==> src/rtl/fpgaboy_clock_gen_if.sv <==
// rtl/fpgaboy_clock_gen_if.sv - switch inputs and generated clock/reset outputs of fpgaboy_clock_gen
interface fpgaboy_clock_gen_if;
  logic sw_step;
  logic sw_step_en;
  logic sw_power;
  logic core_en;
  logic core_clk;
  logic game_clk;
  logic step_active;
  logic reset_init;
  logic sys_reset;
  logic clk_slow;
  logic clk_fast;

  modport master (
    output sw_step, sw_step_en, sw_power,
    input  core_en, core_clk, game_clk, step_active,
    input  reset_init, sys_reset, clk_slow, clk_fast
  );

  modport slave (
    input  sw_step, sw_step_en, sw_power,
    output core_en, core_clk, game_clk, step_active,
    output reset_init, sys_reset, clk_slow, clk_fast
  );
endinterface

==> src/rtl/fpgaboy_clock_gen.sv <==
// rtl/fpgaboy_clock_gen.sv - core divider, game clock mux, resets and slow clocks; step mux built under STEP_CLOCK_EN
module fpgaboy_clock_gen #(
  parameter int CORE_DIV       = 3,
  parameter int INIT_TICKS     = 16,
  parameter int DEBOUNCE_DELAY = 333333,
  parameter int DIV_SLOW       = 33333,
  parameter int DIV_FAST       = 166
) (
  input  logic                clock,
  input  logic                reset_n,
  fpgaboy_clock_gen_if.slave  bus
);

  localparam int PH_W    = $clog2(CORE_DIV);
  localparam int CORE_HI = ((CORE_DIV / 2) > 1) ? (CORE_DIV / 2) : 1;
  localparam int INIT_W  = $clog2(INIT_TICKS + 1);
  localparam int DB_W    = $clog2(DEBOUNCE_DELAY + 1);
  localparam int SLOW_W  = $clog2(DIV_SLOW + 1);
  localparam int FAST_W  = $clog2(DIV_FAST + 1);

  // Switch index 0 is power; 1 and 2 (step_en, step) exist only with the step mux.
`ifdef STEP_CLOCK_EN
  localparam int NSW = 3;
`else
  localparam int NSW = 1;
`endif

  logic [PH_W-1:0]   r_phase;
  logic [PH_W-1:0]   w_phase_nxt;
  logic              r_core_en;
  logic              r_core_clk;
  logic [INIT_W-1:0] r_init_cnt;
  logic              r_reset_init;
  logic              r_sys_reset;
  logic [NSW-1:0]    w_sw_raw;
  logic [NSW-1:0]    r_sync1;
  logic [NSW-1:0]    r_sync2;
  logic [NSW-1:0]    r_new;
  logic [NSW-1:0]    r_clean;
  logic [DB_W-1:0]   r_count [NSW];
  logic              r_game_clk;
  logic [SLOW_W-1:0] r_slow_cnt;
  logic              r_clk_slow;
  logic [FAST_W-1:0] r_fast_cnt;
  logic              r_clk_fast;

`ifdef STEP_CLOCK_EN
  assign w_sw_raw = {bus.sw_step, bus.sw_step_en, bus.sw_power};
`else
  assign w_sw_raw = bus.sw_power;
`endif

  // Next phase of the reference-clock divider, wrapping at CORE_DIV-1.
  always_comb begin
    w_phase_nxt = r_phase + 1'b1;
    if (r_phase == PH_W'(CORE_DIV - 1)) begin
      w_phase_nxt = '0;
    end
  end

  // Phase counter plus registered tick and core clock, both aligned to the phase they describe.
  always_ff @(posedge clock or negedge reset_n) begin
    if (!reset_n) begin
      r_phase    <= '0;
      r_core_en  <= 1'b0;
      r_core_clk <= 1'b0;
    end else begin
      r_phase    <= w_phase_nxt;
      r_core_en  <= (w_phase_nxt == '0);
      r_core_clk <= (w_phase_nxt < PH_W'(CORE_HI));
    end
  end

  // Power-on reset: released on the INIT_TICKS-th core tick after reset_n goes high.
  always_ff @(posedge clock or negedge reset_n) begin
    if (!reset_n) begin
      r_init_cnt   <= '0;
      r_reset_init <= 1'b1;
    end else if (r_core_en && r_reset_init) begin
      if (r_init_cnt == INIT_W'(INIT_TICKS - 1)) begin
        r_reset_init <= 1'b0;
      end else begin
        r_init_cnt <= r_init_cnt + 1'b1;
      end
    end
  end

  // Two-flop synchronisers every clock; debouncers advance on core ticks only.
  always_ff @(posedge clock or negedge reset_n) begin
    if (!reset_n) begin
      r_sync1 <= '0;
      r_sync2 <= '0;
      r_new   <= '0;
      r_clean <= '0;
      for (int i = 0; i < NSW; i++) begin
        r_count[i] <= '0;
      end
    end else begin
      r_sync1 <= w_sw_raw;
      r_sync2 <= r_sync1;
      if (r_core_en) begin
        for (int i = 0; i < NSW; i++) begin
          if (r_reset_init) begin
            r_new[i]   <= r_sync2[i];
            r_clean[i] <= r_sync2[i];
            r_count[i] <= '0;
          end else if (r_sync2[i] != r_new[i]) begin
            r_new[i]   <= r_sync2[i];
            r_count[i] <= '0;
          end else if (r_count[i] == DB_W'(DEBOUNCE_DELAY)) begin
            r_clean[i] <= r_new[i];
          end else begin
            r_count[i] <= r_count[i] + 1'b1;
          end
        end
      end
    end
  end

  // System reset combines power-on reset with a debounced power-off.
  always_ff @(posedge clock or negedge reset_n) begin
    if (!reset_n) begin
      r_sys_reset <= 1'b1;
    end else begin
      r_sys_reset <= r_reset_init | ~r_clean[0];
    end
  end

`ifdef STEP_CLOCK_EN
  logic r_step_active;
  logic w_cur_src;
  logic w_new_src;

  // Current source follows the select in effect; incoming source follows the requested select.
  always_comb begin
    w_cur_src = r_step_active ? r_clean[2] : r_core_clk;
    w_new_src = r_clean[1] ? r_clean[2] : r_core_clk;
  end

  // Select only changes while both the output and the incoming source are low, so no runt pulse.
  always_ff @(posedge clock or negedge reset_n) begin
    if (!reset_n) begin
      r_game_clk    <= 1'b0;
      r_step_active <= 1'b0;
    end else begin
      r_game_clk <= w_cur_src;
      if (!r_game_clk && !w_new_src) begin
        r_step_active <= r_clean[1];
      end
    end
  end

  assign bus.step_active = r_step_active;
`else
  // Without the step mux the game clock is the core clock one reference clock later.
  always_ff @(posedge clock or negedge reset_n) begin
    if (!reset_n) begin
      r_game_clk <= 1'b0;
    end else begin
      r_game_clk <= r_core_clk;
    end
  end

  assign bus.step_active = 1'b0;
`endif

  // Slow joypad clock: toggles every DIV_SLOW core ticks once power-on reset is done.
  always_ff @(posedge clock or negedge reset_n) begin
    if (!reset_n) begin
      r_slow_cnt <= '0;
      r_clk_slow <= 1'b0;
    end else if (r_reset_init) begin
      r_slow_cnt <= '0;
      r_clk_slow <= 1'b0;
    end else if (r_core_en) begin
      if (r_slow_cnt == SLOW_W'(DIV_SLOW - 1)) begin
        r_slow_cnt <= '0;
        r_clk_slow <= ~r_clk_slow;
      end else begin
        r_slow_cnt <= r_slow_cnt + 1'b1;
      end
    end
  end

  // Fast SPI debug clock: toggles every DIV_FAST core ticks once power-on reset is done.
  always_ff @(posedge clock or negedge reset_n) begin
    if (!reset_n) begin
      r_fast_cnt <= '0;
      r_clk_fast <= 1'b0;
    end else if (r_reset_init) begin
      r_fast_cnt <= '0;
      r_clk_fast <= 1'b0;
    end else if (r_core_en) begin
      if (r_fast_cnt == FAST_W'(DIV_FAST - 1)) begin
        r_fast_cnt <= '0;
        r_clk_fast <= ~r_clk_fast;
      end else begin
        r_fast_cnt <= r_fast_cnt + 1'b1;
      end
    end
  end

  assign bus.core_en    = r_core_en;
  assign bus.core_clk   = r_core_clk;
  assign bus.game_clk   = r_game_clk;
  assign bus.reset_init = r_reset_init;
  assign bus.sys_reset  = r_sys_reset;
  assign bus.clk_slow   = r_clk_slow;
  assign bus.clk_fast   = r_clk_fast;

endmodule

==> src/flat_wrapper.sv <==
// flat-port wrapper written by rule: the top's interface ports become plain ports
module fpgaboy_clock_gen_flat 
#(
  parameter int CORE_DIV       = 3,
  parameter int INIT_TICKS     = 16,
  parameter int DEBOUNCE_DELAY = 333333,
  parameter int DIV_SLOW       = 33333,
  parameter int DIV_FAST       = 166
)
  (clock, reset_n, bus_sw_step, bus_sw_step_en, bus_sw_power, bus_core_en, bus_core_clk, bus_game_clk, bus_step_active, bus_reset_init, bus_sys_reset, bus_clk_slow, bus_clk_fast);
  fpgaboy_clock_gen_if bus_i ();
  input  logic clock;
  input  logic reset_n;
  input wire logic [$bits(bus_i.sw_step)-1:0] bus_sw_step;
  input wire logic [$bits(bus_i.sw_step_en)-1:0] bus_sw_step_en;
  input wire logic [$bits(bus_i.sw_power)-1:0] bus_sw_power;
  output wire logic [$bits(bus_i.core_en)-1:0] bus_core_en;
  output wire logic [$bits(bus_i.core_clk)-1:0] bus_core_clk;
  output wire logic [$bits(bus_i.game_clk)-1:0] bus_game_clk;
  output wire logic [$bits(bus_i.step_active)-1:0] bus_step_active;
  output wire logic [$bits(bus_i.reset_init)-1:0] bus_reset_init;
  output wire logic [$bits(bus_i.sys_reset)-1:0] bus_sys_reset;
  output wire logic [$bits(bus_i.clk_slow)-1:0] bus_clk_slow;
  output wire logic [$bits(bus_i.clk_fast)-1:0] bus_clk_fast;
  assign bus_i.sw_step = bus_sw_step;
  assign bus_i.sw_step_en = bus_sw_step_en;
  assign bus_i.sw_power = bus_sw_power;
  assign bus_core_en = bus_i.core_en;
  assign bus_core_clk = bus_i.core_clk;
  assign bus_game_clk = bus_i.game_clk;
  assign bus_step_active = bus_i.step_active;
  assign bus_reset_init = bus_i.reset_init;
  assign bus_sys_reset = bus_i.sys_reset;
  assign bus_clk_slow = bus_i.clk_slow;
  assign bus_clk_fast = bus_i.clk_fast;
  fpgaboy_clock_gen #(.CORE_DIV(CORE_DIV), .INIT_TICKS(INIT_TICKS), .DEBOUNCE_DELAY(DEBOUNCE_DELAY), .DIV_SLOW(DIV_SLOW), .DIV_FAST(DIV_FAST)) u_core (.clock(clock), .reset_n(reset_n), .bus(bus_i));
endmodule
==> config.mk <==
export PLATFORM = ihp-sg13g2
export DESIGN_NAME = fpgaboy_clock_gen_flat
export DESIGN_NICKNAME = d
export VERILOG_FILES = /design/src/rtl/fpgaboy_clock_gen_if.sv /design/src/rtl/fpgaboy_clock_gen.sv /design/src/flat_wrapper.sv
export SDC_FILE = /design/constraint.sdc
export NUM_CORES = 1
export LEC_CHECK = 0
export BUFFER_PORTS_ARGS = -buffer_cell sg13g2_buf_2
export CORE_MARGIN = 20
export CORE_UTILIZATION = 50
export CTS_BUF_LIST = sg13g2_buf_16
export DETAILED_ROUTE_END_ITERATION = 16
export PLACE_DENSITY = 0.76
export SKIP_LAST_GASP = 1
export SYNTH_ARGS = -nofsm -noshare
export SYNTH_HDL_FRONTEND = slang
export SYNTH_SLANG_ARGS = --single-unit
export TNS_END_PERCENT = 100
==> constraint.sdc <==
create_clock -name clock -period 1.8 [get_ports clock]
set_input_delay 0.18 -clock clock [delete_from_list [all_inputs] [get_ports clock]]
set_output_delay 0.18 -clock clock [all_outputs]
set_load 0.1 [all_outputs]
# After elaboration in Yosys (flattened, before gate mapping)
# Index checks and enable logic that the tools add are counted.
# classes
addsub,5
magnitude_cmp,1
n_eq_ne,8
n_mux,21
n_bitwise,5
reduce_logical,14
# op_table
operator,count
two-way mux 19 bit,3
two-way mux 16 bit,3
two-way mux 8 bit,3
adder 19 x 1 -> 19 bit (second input constant),1
equality test 19 bit (second input constant),1
adder 16 x 1 -> 16 bit (second input constant),1
equality test 16 bit (second input constant),1
AND reduction 2 bit,6
two-way mux 1 bit,11
nonzero test 2 bit,5
adder 8 x 1 -> 8 bit (second input constant),1
equality test 8 bit (second input constant),1
adder 5 x 1 -> 5 bit (second input constant),1
equality test 5 x 4 -> 1 bit (second input constant),1
inverter 1 bit,4
inequality test 3 x 1 -> 1 bit (second input constant),1
AND reduction 3 bit,1
adder 2 x 1 -> 2 bit (second input constant),1
equality test 2 bit (second input constant),1
logical NOT 2 bit,1
less-than comparator 2 x 1 -> 1 bit (second input constant),1
two-way mux 2 bit,1
inequality test 2 x 1 -> 1 bit (second input constant),1
logical AND 1 bit,1
other kinds (2),2
# totals
reg_bits,61
inputBits,5
wordCells,70

# Logic depth before layout (Yosys ltp)
# Gate-level depths: netlist (run 1).
# logic_depth
word_depth,4
mapped_depth,6
depth_no_buf,5

# Worst setup path before layout (run 1)
# Ideal clock, no wire load.
# synth_path
kind,reg2reg
start,"register, netlist name u_core.bus.core_clk"
end,register u_core.r_slow_cnt[14]
setup_time_ns,0.122
t_arrival_ns,1.384
path_slack_ns,0.294
path_stages_with_launch,7
path_buffers,1
path_cell_list,dfrbpq_1 buf_1 inv_1 nor4_2 nand4_1 xnor2_1 nor2_1
# synth_lines
item,line,rtl
end signal: assignment,fpgaboy_clock_gen.sv:180,r_slow_cnt <= r_slow_cnt + 1'b1;
end: declaration,fpgaboy_clock_gen.sv:42,logic [SLOW_W-1:0] r_slow_cnt;

# Worst setup path after layout (run 1)
# layout_path
start,register u_core.r_count[3] in the netlist's numbering
end,register u_core.r_count[14] in the netlist's numbering
# layout_via
elab_chain_len,4
elab_cells_between_ends,7
classes_between,add/sub (1); eq/ne (2); mux (3); reduce/logical (1)
# layout_rtl
item,line,rtl
start: declaration,fpgaboy_clock_gen.sv:40,logic [DB_W-1:0] r_count [NSW];
start signal: indexed assignment,fpgaboy_clock_gen.sv:113,r_count[i] <= r_count[i] + 1'b1;
adder 19 x 1 -> 19 bit,fpgaboy_clock_gen.sv:113,
two-way mux 19 bit,fpgaboy_clock_gen.sv:110,end else if (r_count[i] == DB_W'(DEBOUNCE_DELAY)) begin
two-way mux 19 bit,fpgaboy_clock_gen.sv:107,end else if (r_sync2[i] != r_new[i]) begin
two-way mux 19 bit,fpgaboy_clock_gen.sv:103,if (r_reset_init) begin
# Several ways; a longest one is shown, not always the timed one. The select of a mux whose other input is x is not followed.
# A chain may end at the register's enable or synchronous reset.

==> impl_metrics.py, run 1 <==
metrics = {
    "run_status": {
        "outcome": "finished, violations left",
        "failed_checks": "max-fanout violations",
    },
    "sta": {
        "fin_skew_ns": 0.0210,
        "slew_headroom_pct": 87.4,
        "rsz0062_at_grt": "no",
        "fin_crit_sh_pct": 75.4,
        "slew_violations": 0,
        "drv_fanout": 1,
        "worst_pin_slew_ns": 0.317,
        "hold_viol_final": 0,
        "setup_viol": 0,
        "fmax_ghz": 0.737,
        "setup_slack_ns": 0.443,
        "setup_tns_ns": 0,
        "min_period_ns": 1.36,
    },
    "worst_setup_path": {
        "worstSetupStartpointType": "flop",
        "endpoint_kind": "flop",
        "cp-startpoint": "u_core.r_count[3]",
        "worst-setup-path-type": "reg2reg",
        "worstPathCellList": "nand4_1 > nor4_2 > and4_1 > and3_1 > a21o_1",
        "cp_slowest_stage_delay_ns": 0.28,
        "worstReg2RegStart": "u_core.r_count[3]",
        "cp.arrival_ns": 1.44,
        "reg2reg_depth": 5,
        "crit_slowest_cell": "nor4_2",
        "required_ns": 1.88,
        "crit_path_max_fanout": 7,
    },
    "global_route": {
        "grt_pass1_wl_um": 13600,
        "overflow": 0,
        "antenna_found_initial": 0,
        "grt_max_degree": 17,
        "grt_pass1_vias": 2319,
        "gr-usage-all-layers_pct": 5.98,
    },
    "floorplanning": {
        "die_w_um": 144,
        "n_tap_cell": 0,
        "io_pins": 13,
        "initial_utilization_pct": 53.1,
        "dieArea_um2": 20700,
        "core_area_um2": 10100,
        "fp-row-count": 26,
        "die_y_um": 144,
    },
    "drt": {
        "drc": 0,
        "wl_metal4_um": 134,
        "wl_per_cell_um": 22.3,
        "vias": 2293,
        "drt-total-wl_um": 8110,
        "drt_first_pass_iters": 4,
        "wl_metal3_um": 3520,
        "drtIter0Drc": 125,
        "vias_per_cell": 6.30,
        "antenna_left": 0,
        "drt-metal2-wl_um": 4450,
    },
    "yosys": {
        "synthMuxAreaShare_pct": 1.35,
        "synthXorXnorAreaFrac_pct": 7.01,
        "syn_nets": 324,
        "ys_seq_elements": 60,
        "synth.avg_cell_area_um2": 16.9,
        "yosysSeqAreaShare_pct": 54.6,
        "netlist_area_um2": 5390,
        "yosysUniqueCellTypes": 27,
        "synth_compound_area_share_pct": 8.66,
        "synth_common_cells": "dfrbpq_1 (60), nor2_1 (36), nand2_1 (32), o21ai_1 (30), nand3_1 (21)",
        "synthTopCellsByArea": "dfrbpq_1 (55%), o21ai_1 (5.1%), nor2_1 (4.9%), nand2_1 (4.3%), xor2_1 (3.8%)",
        "yosysTopAreaCellShare_pct": 54.6,
        "synth.most_common_cell": "dfrbpq_1",
        "synth_comb_area_leader": "simple AND/OR/NAND/NOR gates",
        "yosysWarningCount": 1,
        "synthSimpleGateAreaFrac_pct": 24.8,
        "synth_largest_area_cell": "dfrbpq_1",
        "postSynthCellCount": 319,
        "synth_flop_cell": "dfrbpq_1",
    },
    "clock_network": {
        "cts_root_buf": "buf_16",
        "cts_hold_buffers": 0,
        "post_cts_resized": 0,
        "cts_inserted_buffers": 17,
        "cts_setup_buffers": 0,
        "h-tree-depth": 4,
        "clockBufferDepth": 2,
        "cts_tree": "done",
        "clk_pin_slew_ns": 0.02,
        "worst_skew_pair.late_latency_ns": 0.22,
        "clock_sinks": 60,
    },
    "place": {
        "io_buffers": 9,
        "hpwl_um": 5720,
        "dp_slack_ns": 0.483,
        "globalplace.congestion": 0.468,
        "placed_cells": 343,
    },
    "layout": {
        "drive_gt1_share_pct": 7.97,
        "instances_no_fill": 364,
        "final_nets": 367,
        "area_growth_pct": 18.2,
        "antenna_cells": 0,
    },
    "power": {
        "switchingPower_mw": 0.524,
        "netSwitchingFraction_pct": 14.2,
        "pwr-share-clk_pct": 50.2,
        "p_seq_share_pct": 48.5,
        "pwr-share-comb_pct": 1.3,
        "vdd_drop_max_uv": 4990,
        "power_density_nw_per_um2": 580,
        "internal_power_mw": 3.16,
        "p_leak_nw": 281,
    },
    "worst_hold_path": {
        "worstHoldPathCells": 1,
        "min_from": "bus_sw_power",
        "hold_path_class": "in2reg",
    },
    "run": {
        "maxCapViolations": 0,
    },
}
## metrics by stage
step	util, %	hold slack [ns]	instance area [um2]	total power, mW
final	62.7	0.0678	6360	3.69
after global routing	62.7	0.0779	6360	3.78
after CTS	62.7	0.0559	6360	3.71
after detailed placement	54.9	0.191	5570	1.85
after global placement	54.9	0.187	5570	1.85
after floorplan	-	0.184	5390	1.82
## layout make-up
cell class                 count  area [um2]
clock buffer                  17         771
clock inverter                 4        21.8
fill                         489        3780
inverter                      18        98.0
multi-input combinational    229        2250
sequential                    60        2940
tie                            1        7.26
timing repair buffer          35         272
## power groups by stage
stage	Clock, mW	Combinational [mW]	Sequential (mW)
floorplan	0	0.0187	1.80
global placement	0	0.0450	1.80
detailed placement	0	0.0461	1.80
CTS	1.87	0.0467	1.79
global route	1.94	0.0519	1.79
finish	1.85	0.0461	1.79
## cells by family after synthesis
kind of cell    count (synthesis)
compound gates                 49
mux                             4
other cells                     1
simple gates                  150
flops                          60
buf+inv                        29
xor+xnor                       26
## cells in the final DEF (no fill, tap or decap), types with 10 or more instances in the layout
cell type and instances:
buf_2 10, a21oi_1 12, nand4_1 11, nor3_1 13, buf_16 17, o21ai_1 30
nand3_1 21, dfrbpq_1 60, xor2_1 14, xnor2_1 12, inv_1 22, nor2_1 36
nand2_1 32, buf_1 25
## path summary, 6_finish.rpt
check,to,slack [ns]
worst min register to register,u_core.r_sync2,0.20
worst min-delay path,u_core.r_sync1,0.07
worst max register to register,u_core.r_count[14],0.44
max in group asynchronous,u_core.r_init_cnt[0],1.13
min in group asynchronous,u_core.r_count[8],0.13
worst max-delay path,u_core.r_count[14],0.44
## critical path: cells and delay by family (launching register included)
kind / cells / cell delay [ns]
AND/OR/NAND/NOR: 4 / 0.91
flip-flops: 1 / 0.24
AO/OA/AOI/OAI: 1 / 0.07
## per-layer routing
layer	vias to the layer above	share of wire (%)	GRT usage [%]
Metal4	0	1.7	0
Metal5	-	0	0
Metal2	1025	55	14.9
Metal3	44	43	9.61
Metal1	1224	-	-
## sequential cells by signal, indices dropped and copies added, names as in the netlist, 2 cells and up
name / cells
u_core.r_count: 19
u_core.r_fast_cnt: 8
u_core.r_phase: 2
u_core.r_init_cnt: 5
u_core.r_slow_cnt: 16
No activity file was read; power rests on OpenSTA's default activity.
==> inputs of run 2 (changes only) <==
--- a/config.mk
+++ b/config.mk
@@ -10,7 +10,7 @@
 export CORE_UTILIZATION = 50
 export CTS_BUF_LIST = sg13g2_buf_16
 export DETAILED_ROUTE_END_ITERATION = 16
-export PLACE_DENSITY = 0.76
+export PLACE_DENSITY = 0.79
 export SKIP_LAST_GASP = 1
 export SYNTH_ARGS = -nofsm -noshare
 export SYNTH_HDL_FRONTEND = slang
==> constraint.sdc (replaced) <==
create_clock -name clock -period 1.11 [get_ports clock]
set_input_delay 0.111 -clock clock [delete_from_list [all_inputs] [get_ports clock]]
set_output_delay 0.111 -clock clock [all_outputs]
set_load 0.1 [all_outputs]
==> run 2 against run 1 <==
The flow finishes with violations (max-fanout violations, negative setup slack). Count of clock-buffer cells in the layout stayed put. Critical path depth is 1 higher. Fmax is 19% higher. Power is 65% higher. Register-to-register slack worse by 0.48 ns. Die area stayed put. Largest power group unchanged. Sequential share of layout area is 4.9 points lower. Core utilization is 8.1 points higher. Via count is 20% higher. Sequential power is 63% higher. Clock power is 67% higher.
==> impl_metrics.py, run 2 (synthesis results as in run 1) <==
metrics = {
    "global_route": {
        "antenna_found_initial": 0,
        "grt_pass1_vias": 2551,
        "grt_max_degree": 17,
        "grt_pass1_wl_um": 15700,
        "overflow": 0,
        "gr-usage-all-layers_pct": 6.91,
    },
    "clock_network": {
        "cts_root_buf": "buf_16",
        "cts_tree": "done",
        "h-tree-depth": 4,
        "cts_inserted_buffers": 17,
        "clock_sinks": 60,
        "clockBufferDepth": 2,
        "clk_pin_slew_ns": 0.02,
        "worst_skew_pair.late_latency_ns": 0.21,
    },
    "floorplanning": {
        "n_tap_cell": 0,
        "fp-row-count": 26,
        "initial_utilization_pct": 53.1,
        "dieArea_um2": 20700,
        "die_y_um": 144,
        "core_area_um2": 10100,
        "die_w_um": 144,
        "io_pins": 13,
    },
    "layout": {
        "drive_gt1_share_pct": 18.8,
        "largest_register_ffs": 19,
        "layout_commonest_cell": "buf_1",
        "antenna_cells": 0,
        "largest-register": "u_core.r_count",
        "fillers": 430,
        "final_cell_mix": "buf_1 (72), dfrbpq_1 (44), nor2_1 (36)",
        "final_nets": 435,
        "reg_top3": "u_core.r_count x19, u_core.r_slow_cnt x16, u_core.r_fast_cnt x8",
        "instances_no_fill": 442,
        "area_growth_pct": 33.5,
    },
    "drt": {
        "drt_first_pass_iters": 4,
        "drt-total-wl_um": 10200,
        "vias_per_cell": 6.21,
        "drtIter0Drc": 226,
        "wl_per_cell_um": 23.1,
        "drc": 0,
        "antenna_left": 0,
        "vias": 2747,
    },
    "place": {
        "hpwl_um": 6600,
        "io_buffers": 9,
        "globalplace.congestion": 0.475,
        "placed_cells": 384,
    },
    "sta": {
        "rsz0062_at_grt": "yes",
        "fmax_ghz": 0.875,
        "fin_skew_ns": 0.00456,
        "setup_slack_ns": -0.0326,
        "fin_crit_sh_pct": 103,
        "worst_pin_slew_ns": 0.244,
        "slew_headroom_pct": 90.3,
        "hold_slack_ns": 0.143,
        "min_period_ns": 1.14,
        "hold_viol_final": 0,
        "setup_viol": 8,
        "slew_violations": 0,
        "drv_fanout": 1,
    },
    "power": {
        "vdd_drop_max_uv": 8470,
        "power_mw": 6.09,
        "p_leak_nw": 243,
        "power_density_nw_per_um2": 847,
    },
    "worst_setup_path": {
        "worstSetupStartpointType": "flop",
        "cp.arrival_ns": 1.23,
        "worst-setup-path-type": "reg2reg",
        "crit_path_max_fanout": 5,
        "endpoint_kind": "flop",
        "required_ns": 1.20,
    },
    "worst_hold_path": {
        "hold_path_class": "in2async",
    },
    "run": {
        "maxCapViolations": 0,
    },
    "run_status": {
        "failed_checks": "max-fanout violations, negative setup slack",
        "outcome": "finished, violations left",
    },
}
-- run 2: cell count changes in the layout (fill, tap and decap cells not counted), moves of 3 or more --
cell	previous run	this run
nor4_1	7	2
nand2_1	32	29
dfrbpq_2	0	16
nor4_2	2	7
nor3_2	0	6
inv_1	22	31
buf_8	0	4
nand2_2	0	3
buf_2	10	24
buf_1	25	72
dfrbpq_1	60	44
nor3_1	13	7
-- run 2: layer usage --
metal   global-route usage, %  routed length [um]  share of wire [%]
Metal2                   19.0                5960                 58
Metal4                  0.160                 409                4.0
Metal3                   9.66                3860                 38
Metal5                      0                   0                  0
-- run 2: final cells by class --
cell class | instances | area [um2] | share of cell area [%]
repair buffers | 103 | 880 | 12.2
clock inverters | 14 | 76.2 | 1.06
inverters | 18 | 111 | 1.54
multi-input cells | 229 | 2370 | 33.0
tie cells | 1 | 7.26 | 0.101
flip-flops and latches | 60 | 2970 | 41.3
clock buffers | 17 | 771 | 10.7
-- run 2: worst max-delay path, stage by stage, from the launching register on --
cell,delay [ns]
dfrbpq_2,0.18
nand4_1,0.16
nor4_2,0.26
buf_2,0.17
nand3_1,0.09
a21oi_1,0.10
o21ai_1,0.06
-- run 2: repair_timing --
| item | 4_1_cts | 5_1_grt |
|---|---|---|
| setup buffers | 3 | 24 |
| endpoints found under the hold margin | 1 | 0 |
| setup endpoints to repair | 14 | 33 |
| hold buffers | 1 | 0 |
| gates resized for setup | 7 | 33 |
| pin swaps | 6 | 28 |
-- run 2: path summary, 6_finish.rpt --
kind / end / depth (start not counted) / start / slack [ns]
worst max-delay path: u_core.r_count[16] / 6 / u_core.r_count[2] / -0.03
worst min-delay path: u_core.r_count[14] / 1 / reset_n / 0.14
worst max register to register: u_core.r_count[16] / 6 / u_core.r_count[2] / -0.03
worst min register to register: u_core.r_sync2 / 0 / u_core.r_sync1 / 0.20
max in group asynchronous: u_core.r_phase[1] / 5 / reset_n / 0.20
min in group clock: u_core.r_sync2 / 0 / u_core.r_sync1 / 0.20
-- run 2: where the power goes --
| part | total [mW] | switching, mW | internal [mW] |
|---|---|---|---|
| logic | 0.0886 | 0.0614 | 0.0271 |
| clock network | 3.09 | 0.849 | 2.24 |
| registers | 2.91 | 0.00425 | 2.90 |
-- run 2: through the flow --
step                      util [%]  instance area, um2  setup WS (ns)  TNS [ns]
after floorplan                  -                5450         -0.106    -0.277
after global placement        58.5                5930       -0.00725  -0.00725
after detailed placement      58.6                5940        -0.0251   -0.0891
after CTS                     67.7                6860       -0.00455  -0.00635
after global routing          70.9                7190         -0.143     -1.67
final                         70.9                7190        -0.0326    -0.156
==> inputs of run 3 (changes only) <==
--- a/config.mk
+++ b/config.mk
@@ -5,6 +5,7 @@
 export SDC_FILE = /design/constraint.sdc
 export NUM_CORES = 1
 export LEC_CHECK = 0
+export ABC_AREA = 1
 export BUFFER_PORTS_ARGS = -buffer_cell sg13g2_buf_2
 export CORE_MARGIN = 20
 export CORE_UTILIZATION = 50
==> constraint.sdc (replaced) <==
create_clock -name clock -period 1.11 [get_ports clock]
set_input_delay 0.111 -clock clock [delete_from_list [all_inputs] [get_ports clock]]
set_output_delay 0.111 -clock clock [all_outputs]
set_load 0.005 [all_outputs]
==> run 3 against run 2 <==
The run still ends with max-fanout violations, negative setup slack unresolved. Fmax shrank 11%. Register-to-register slack worse by 0.13 ns. Critical path depth rose by 2. Final area down 0.68%. Hold slack worse by 0.038 ns. First-iteration DRC count is 18% lower. Cell count grew 7.9%. Largest power group unchanged.
==> impl_metrics.py, run 3 <==
metrics = {
    "worst_setup_path": {
        "cp.arrival_ns": 1.35,
        "required_ns": 1.18,
        "cp_slowest_stage_delay_ns": 0.18,
        "crit_path_max_fanout": 4,
        "worstPathCellList": "inv_2 > nand4_1 > nor4_1 > nand3_1 > o21ai_1 > buf_2 > a21oi_2 > o21ai_1",
        "worstReg2RegStart": "u_core.r_count[3]",
        "endpoint_kind": "flop",
        "cp_common_cell": "o21ai_1",
        "worstSetupStartpointType": "flop",
        "crit_slowest_cell": "dfrbpq_1",
        "r2r_slack_ns": -0.17,
        "critPathCapture": "u_core.r_count[11]",
        "reg2reg_depth": 8,
        "worst-setup-path-type": "reg2reg",
        "cp-startpoint": "u_core.r_count[3]",
        "rr_endpoint": "u_core.r_count[11]",
    },
    "sta": {
        "drv_fanout": 1,
        "slew_headroom_pct": 91.4,
        "min_period_ns": 1.28,
        "slew_violations": 0,
        "rsz0062_at_grt": "yes",
        "fin_skew_ns": 0.0130,
        "fin_crit_sh_pct": 115,
        "setup_slack_ns": -0.167,
        "setup_tns_ns": -3.27,
        "setup_viol": 26,
        "fmax_ghz": 0.783,
        "worst_pin_slew_ns": 0.215,
        "hold_viol_final": 0,
    },
    "clock_network": {
        "cts_inserted_buffers": 17,
        "clock_sinks": 60,
        "cts_tree": "done",
        "worst_skew_pair.late_latency_ns": 0.22,
        "clockBufferDepth": 2,
        "h-tree-depth": 4,
        "cts_root_buf": "buf_16",
        "clk_pin_slew_ns": 0.02,
    },
    "layout": {
        "reg_top3": "u_core.r_count x19, u_core.r_slow_cnt x16, u_core.r_fast_cnt x8",
        "final_cell_mix": "buf_1 (80), inv_1 (65), dfrbpq_1 (53)",
        "area_growth_pct": 35.0,
        "drive_gt1_share_pct": 22.0,
        "fillers": 414,
        "finish.utilization_pct": 71.0,
        "largest_register_ffs": 19,
        "final_nets": 471,
        "multi_input_area_um2": 2080,
        "regArea_um2": 2950,
        "layout_commonest_cell": "buf_1",
        "antenna_cells": 0,
        "largest-register": "u_core.r_count",
    },
    "yosys": {
        "synthTopCellsByArea": "dfrbpq_1 (56%), nand2_1 (6.2%), inv_1 (6.1%), nor2_1 (4.8%), a21oi_1 (3.8%)",
        "yosysSeqAreaShare_pct": 55.6,
        "netlist_area_um2": 5290,
        "synth_common_cells": "dfrbpq_1 (60), inv_1 (59), nand2_1 (45), nor2_1 (35)",
        "synth.avg_cell_area_um2": 15.4,
        "yosysUniqueCellTypes": 28,
        "synth_flop_cell": "dfrbpq_1",
        "yosysWarningCount": 1,
        "synth_largest_area_cell": "dfrbpq_1",
        "ys_seq_elements": 60,
        "yosysTopAreaCellShare_pct": 55.6,
        "synth.most_common_cell": "dfrbpq_1",
        "postSynthCellCount": 343,
        "syn_nets": 348,
    },
    "place": {
        "globalplace.congestion": 0.462,
        "dp_slack_ns": -0.134,
        "io_buffers": 9,
        "hpwl_um": 6510,
    },
    "global_route": {
        "overflow": 0,
        "grt_max_degree": 17,
        "grt_pass1_vias": 2662,
        "gr-usage-all-layers_pct": 6.61,
        "antenna_found_initial": 0,
        "grt_pass1_wl_um": 15100,
    },
    "floorplanning": {
        "n_tap_cell": 0,
        "die_y_um": 143,
        "io_pins": 13,
        "dieArea_um2": 20400,
        "die_w_um": 143,
        "core_area_um2": 10000,
        "fp-row-count": 26,
        "initial_utilization_pct": 52.6,
    },
    "run": {
        "maxCapViolations": 0,
    },
    "drt": {
        "vias_per_cell": 5.79,
        "drt_first_pass_iters": 4,
        "antenna_left": 0,
        "drtIter0Drc": 186,
        "wl_per_cell_um": 19.8,
        "drc": 0,
        "vias": 2764,
        "drt-total-wl_um": 9430,
    },
    "run_status": {
        "outcome": "finished, violations left",
        "failed_checks": "max-fanout violations, negative setup slack",
    },
    "worst_hold_path": {
        "hold_path_class": "in2async",
    },
    "power": {
        "power_mw": 6.03,
        "power_density_nw_per_um2": 845,
        "p_leak_nw": 242,
        "vdd_drop_max_uv": 8350,
    },
}
run 3: report_power, final:
| part | total, mW | internal (mW) | switching, mW |
|---|---|---|---|
| logic | 0.0598 | 0.0180 | 0.0417 |
| clock network | 3.07 | 2.24 | 0.832 |
| registers | 2.90 | 2.90 | 0.00260 |
| total | 6.03 | 5.16 | 0.876 |
run 3: final cells by class:
cell class / count / share of cell area (%)
clock buffer: 17 / 10.8
inverter: 59 / 4.68
timing repair buffer: 113 / 13.0
sequential: 60 / 41.4
multi-input combinational: 214 / 29.1
clock inverter: 13 / 0.991
tie: 1 / 0.102
run 3: cells by family (layout without fill, tap and decap cells):
kind of cell / Yosys count / in the layout / synth area share (%)
simple gates: 162 / 162 / 26.8
buf+inv: 68 / 202 / 7.52
flops: 60 / 60 / 55.6
compound gates: 48 / 48 / 8.75
xor+xnor: 3 / 3 / 0.824
other cells: 1 / 1 / 0.137
mux: 1 / 1 / 0.343
run 3: metrics by stage:
stage	cells	hold slack, ns	instance area (um2)
global route	477	0.0846	7140
global placement	429	0.188	6010
floorplan	343	0.143	5320
finish	477	0.106	7140
detailed placement	429	0.187	6010
CTS	469	0.0955	7000
run 3: worst max-delay path, delay by kind of cell, from the launching register on:
| kind | cells | cell delay, ns |
|---|---|---|
| AOI/OAI and AO/OA | 3 | 0.32 |
| DFF | 1 | 0.18 |
| and+or+nand+nor | 3 | 0.44 |
| buffers and inverters | 2 | 0.21 |
run 3: worst min-delay path by stage:
stage | start | end | slack (ns) | cells past startpoint
finish | reset_n | u_core.bus.game_clk | 0.11 | 1
global route | reset_n | u_core.bus.game_clk | 0.08 | 1
CTS | reset_n | u_core.bus.clk_fast | 0.1 | 1
detailed placement | u_core.r_sync1 | u_core.r_sync2 | 0.19 | 0
global placement | u_core.r_sync1 | u_core.r_sync2 | 0.19 | 0
floorplan | bus_sw_power | u_core.r_sync1 | 0.14 | 0
run 3: what timing repair did:
action / in CTS / in global routing
setup buffers: 12 / 12
hold endpoints to repair: 1 / 0
pin swaps: 17 / 16
resized for setup: 21 / 22
endpoints found under the setup margin: 31 / 36
gates cloned: 0 / 0
hold buffers: 1 / 0
run 3: layer usage:
layer / vias up / routed length (um) / global-route usage (%) / share of wire [%]
Metal1: 1427 / - / - / -
Metal2: 1255 / 5360 / 17.8 / 57
Metal3: 80 / 3730 / 9.65 / 40
Metal4: 2 / 322 / 0 / 3.4
Metal5: - / 12 / 0 / 0.13
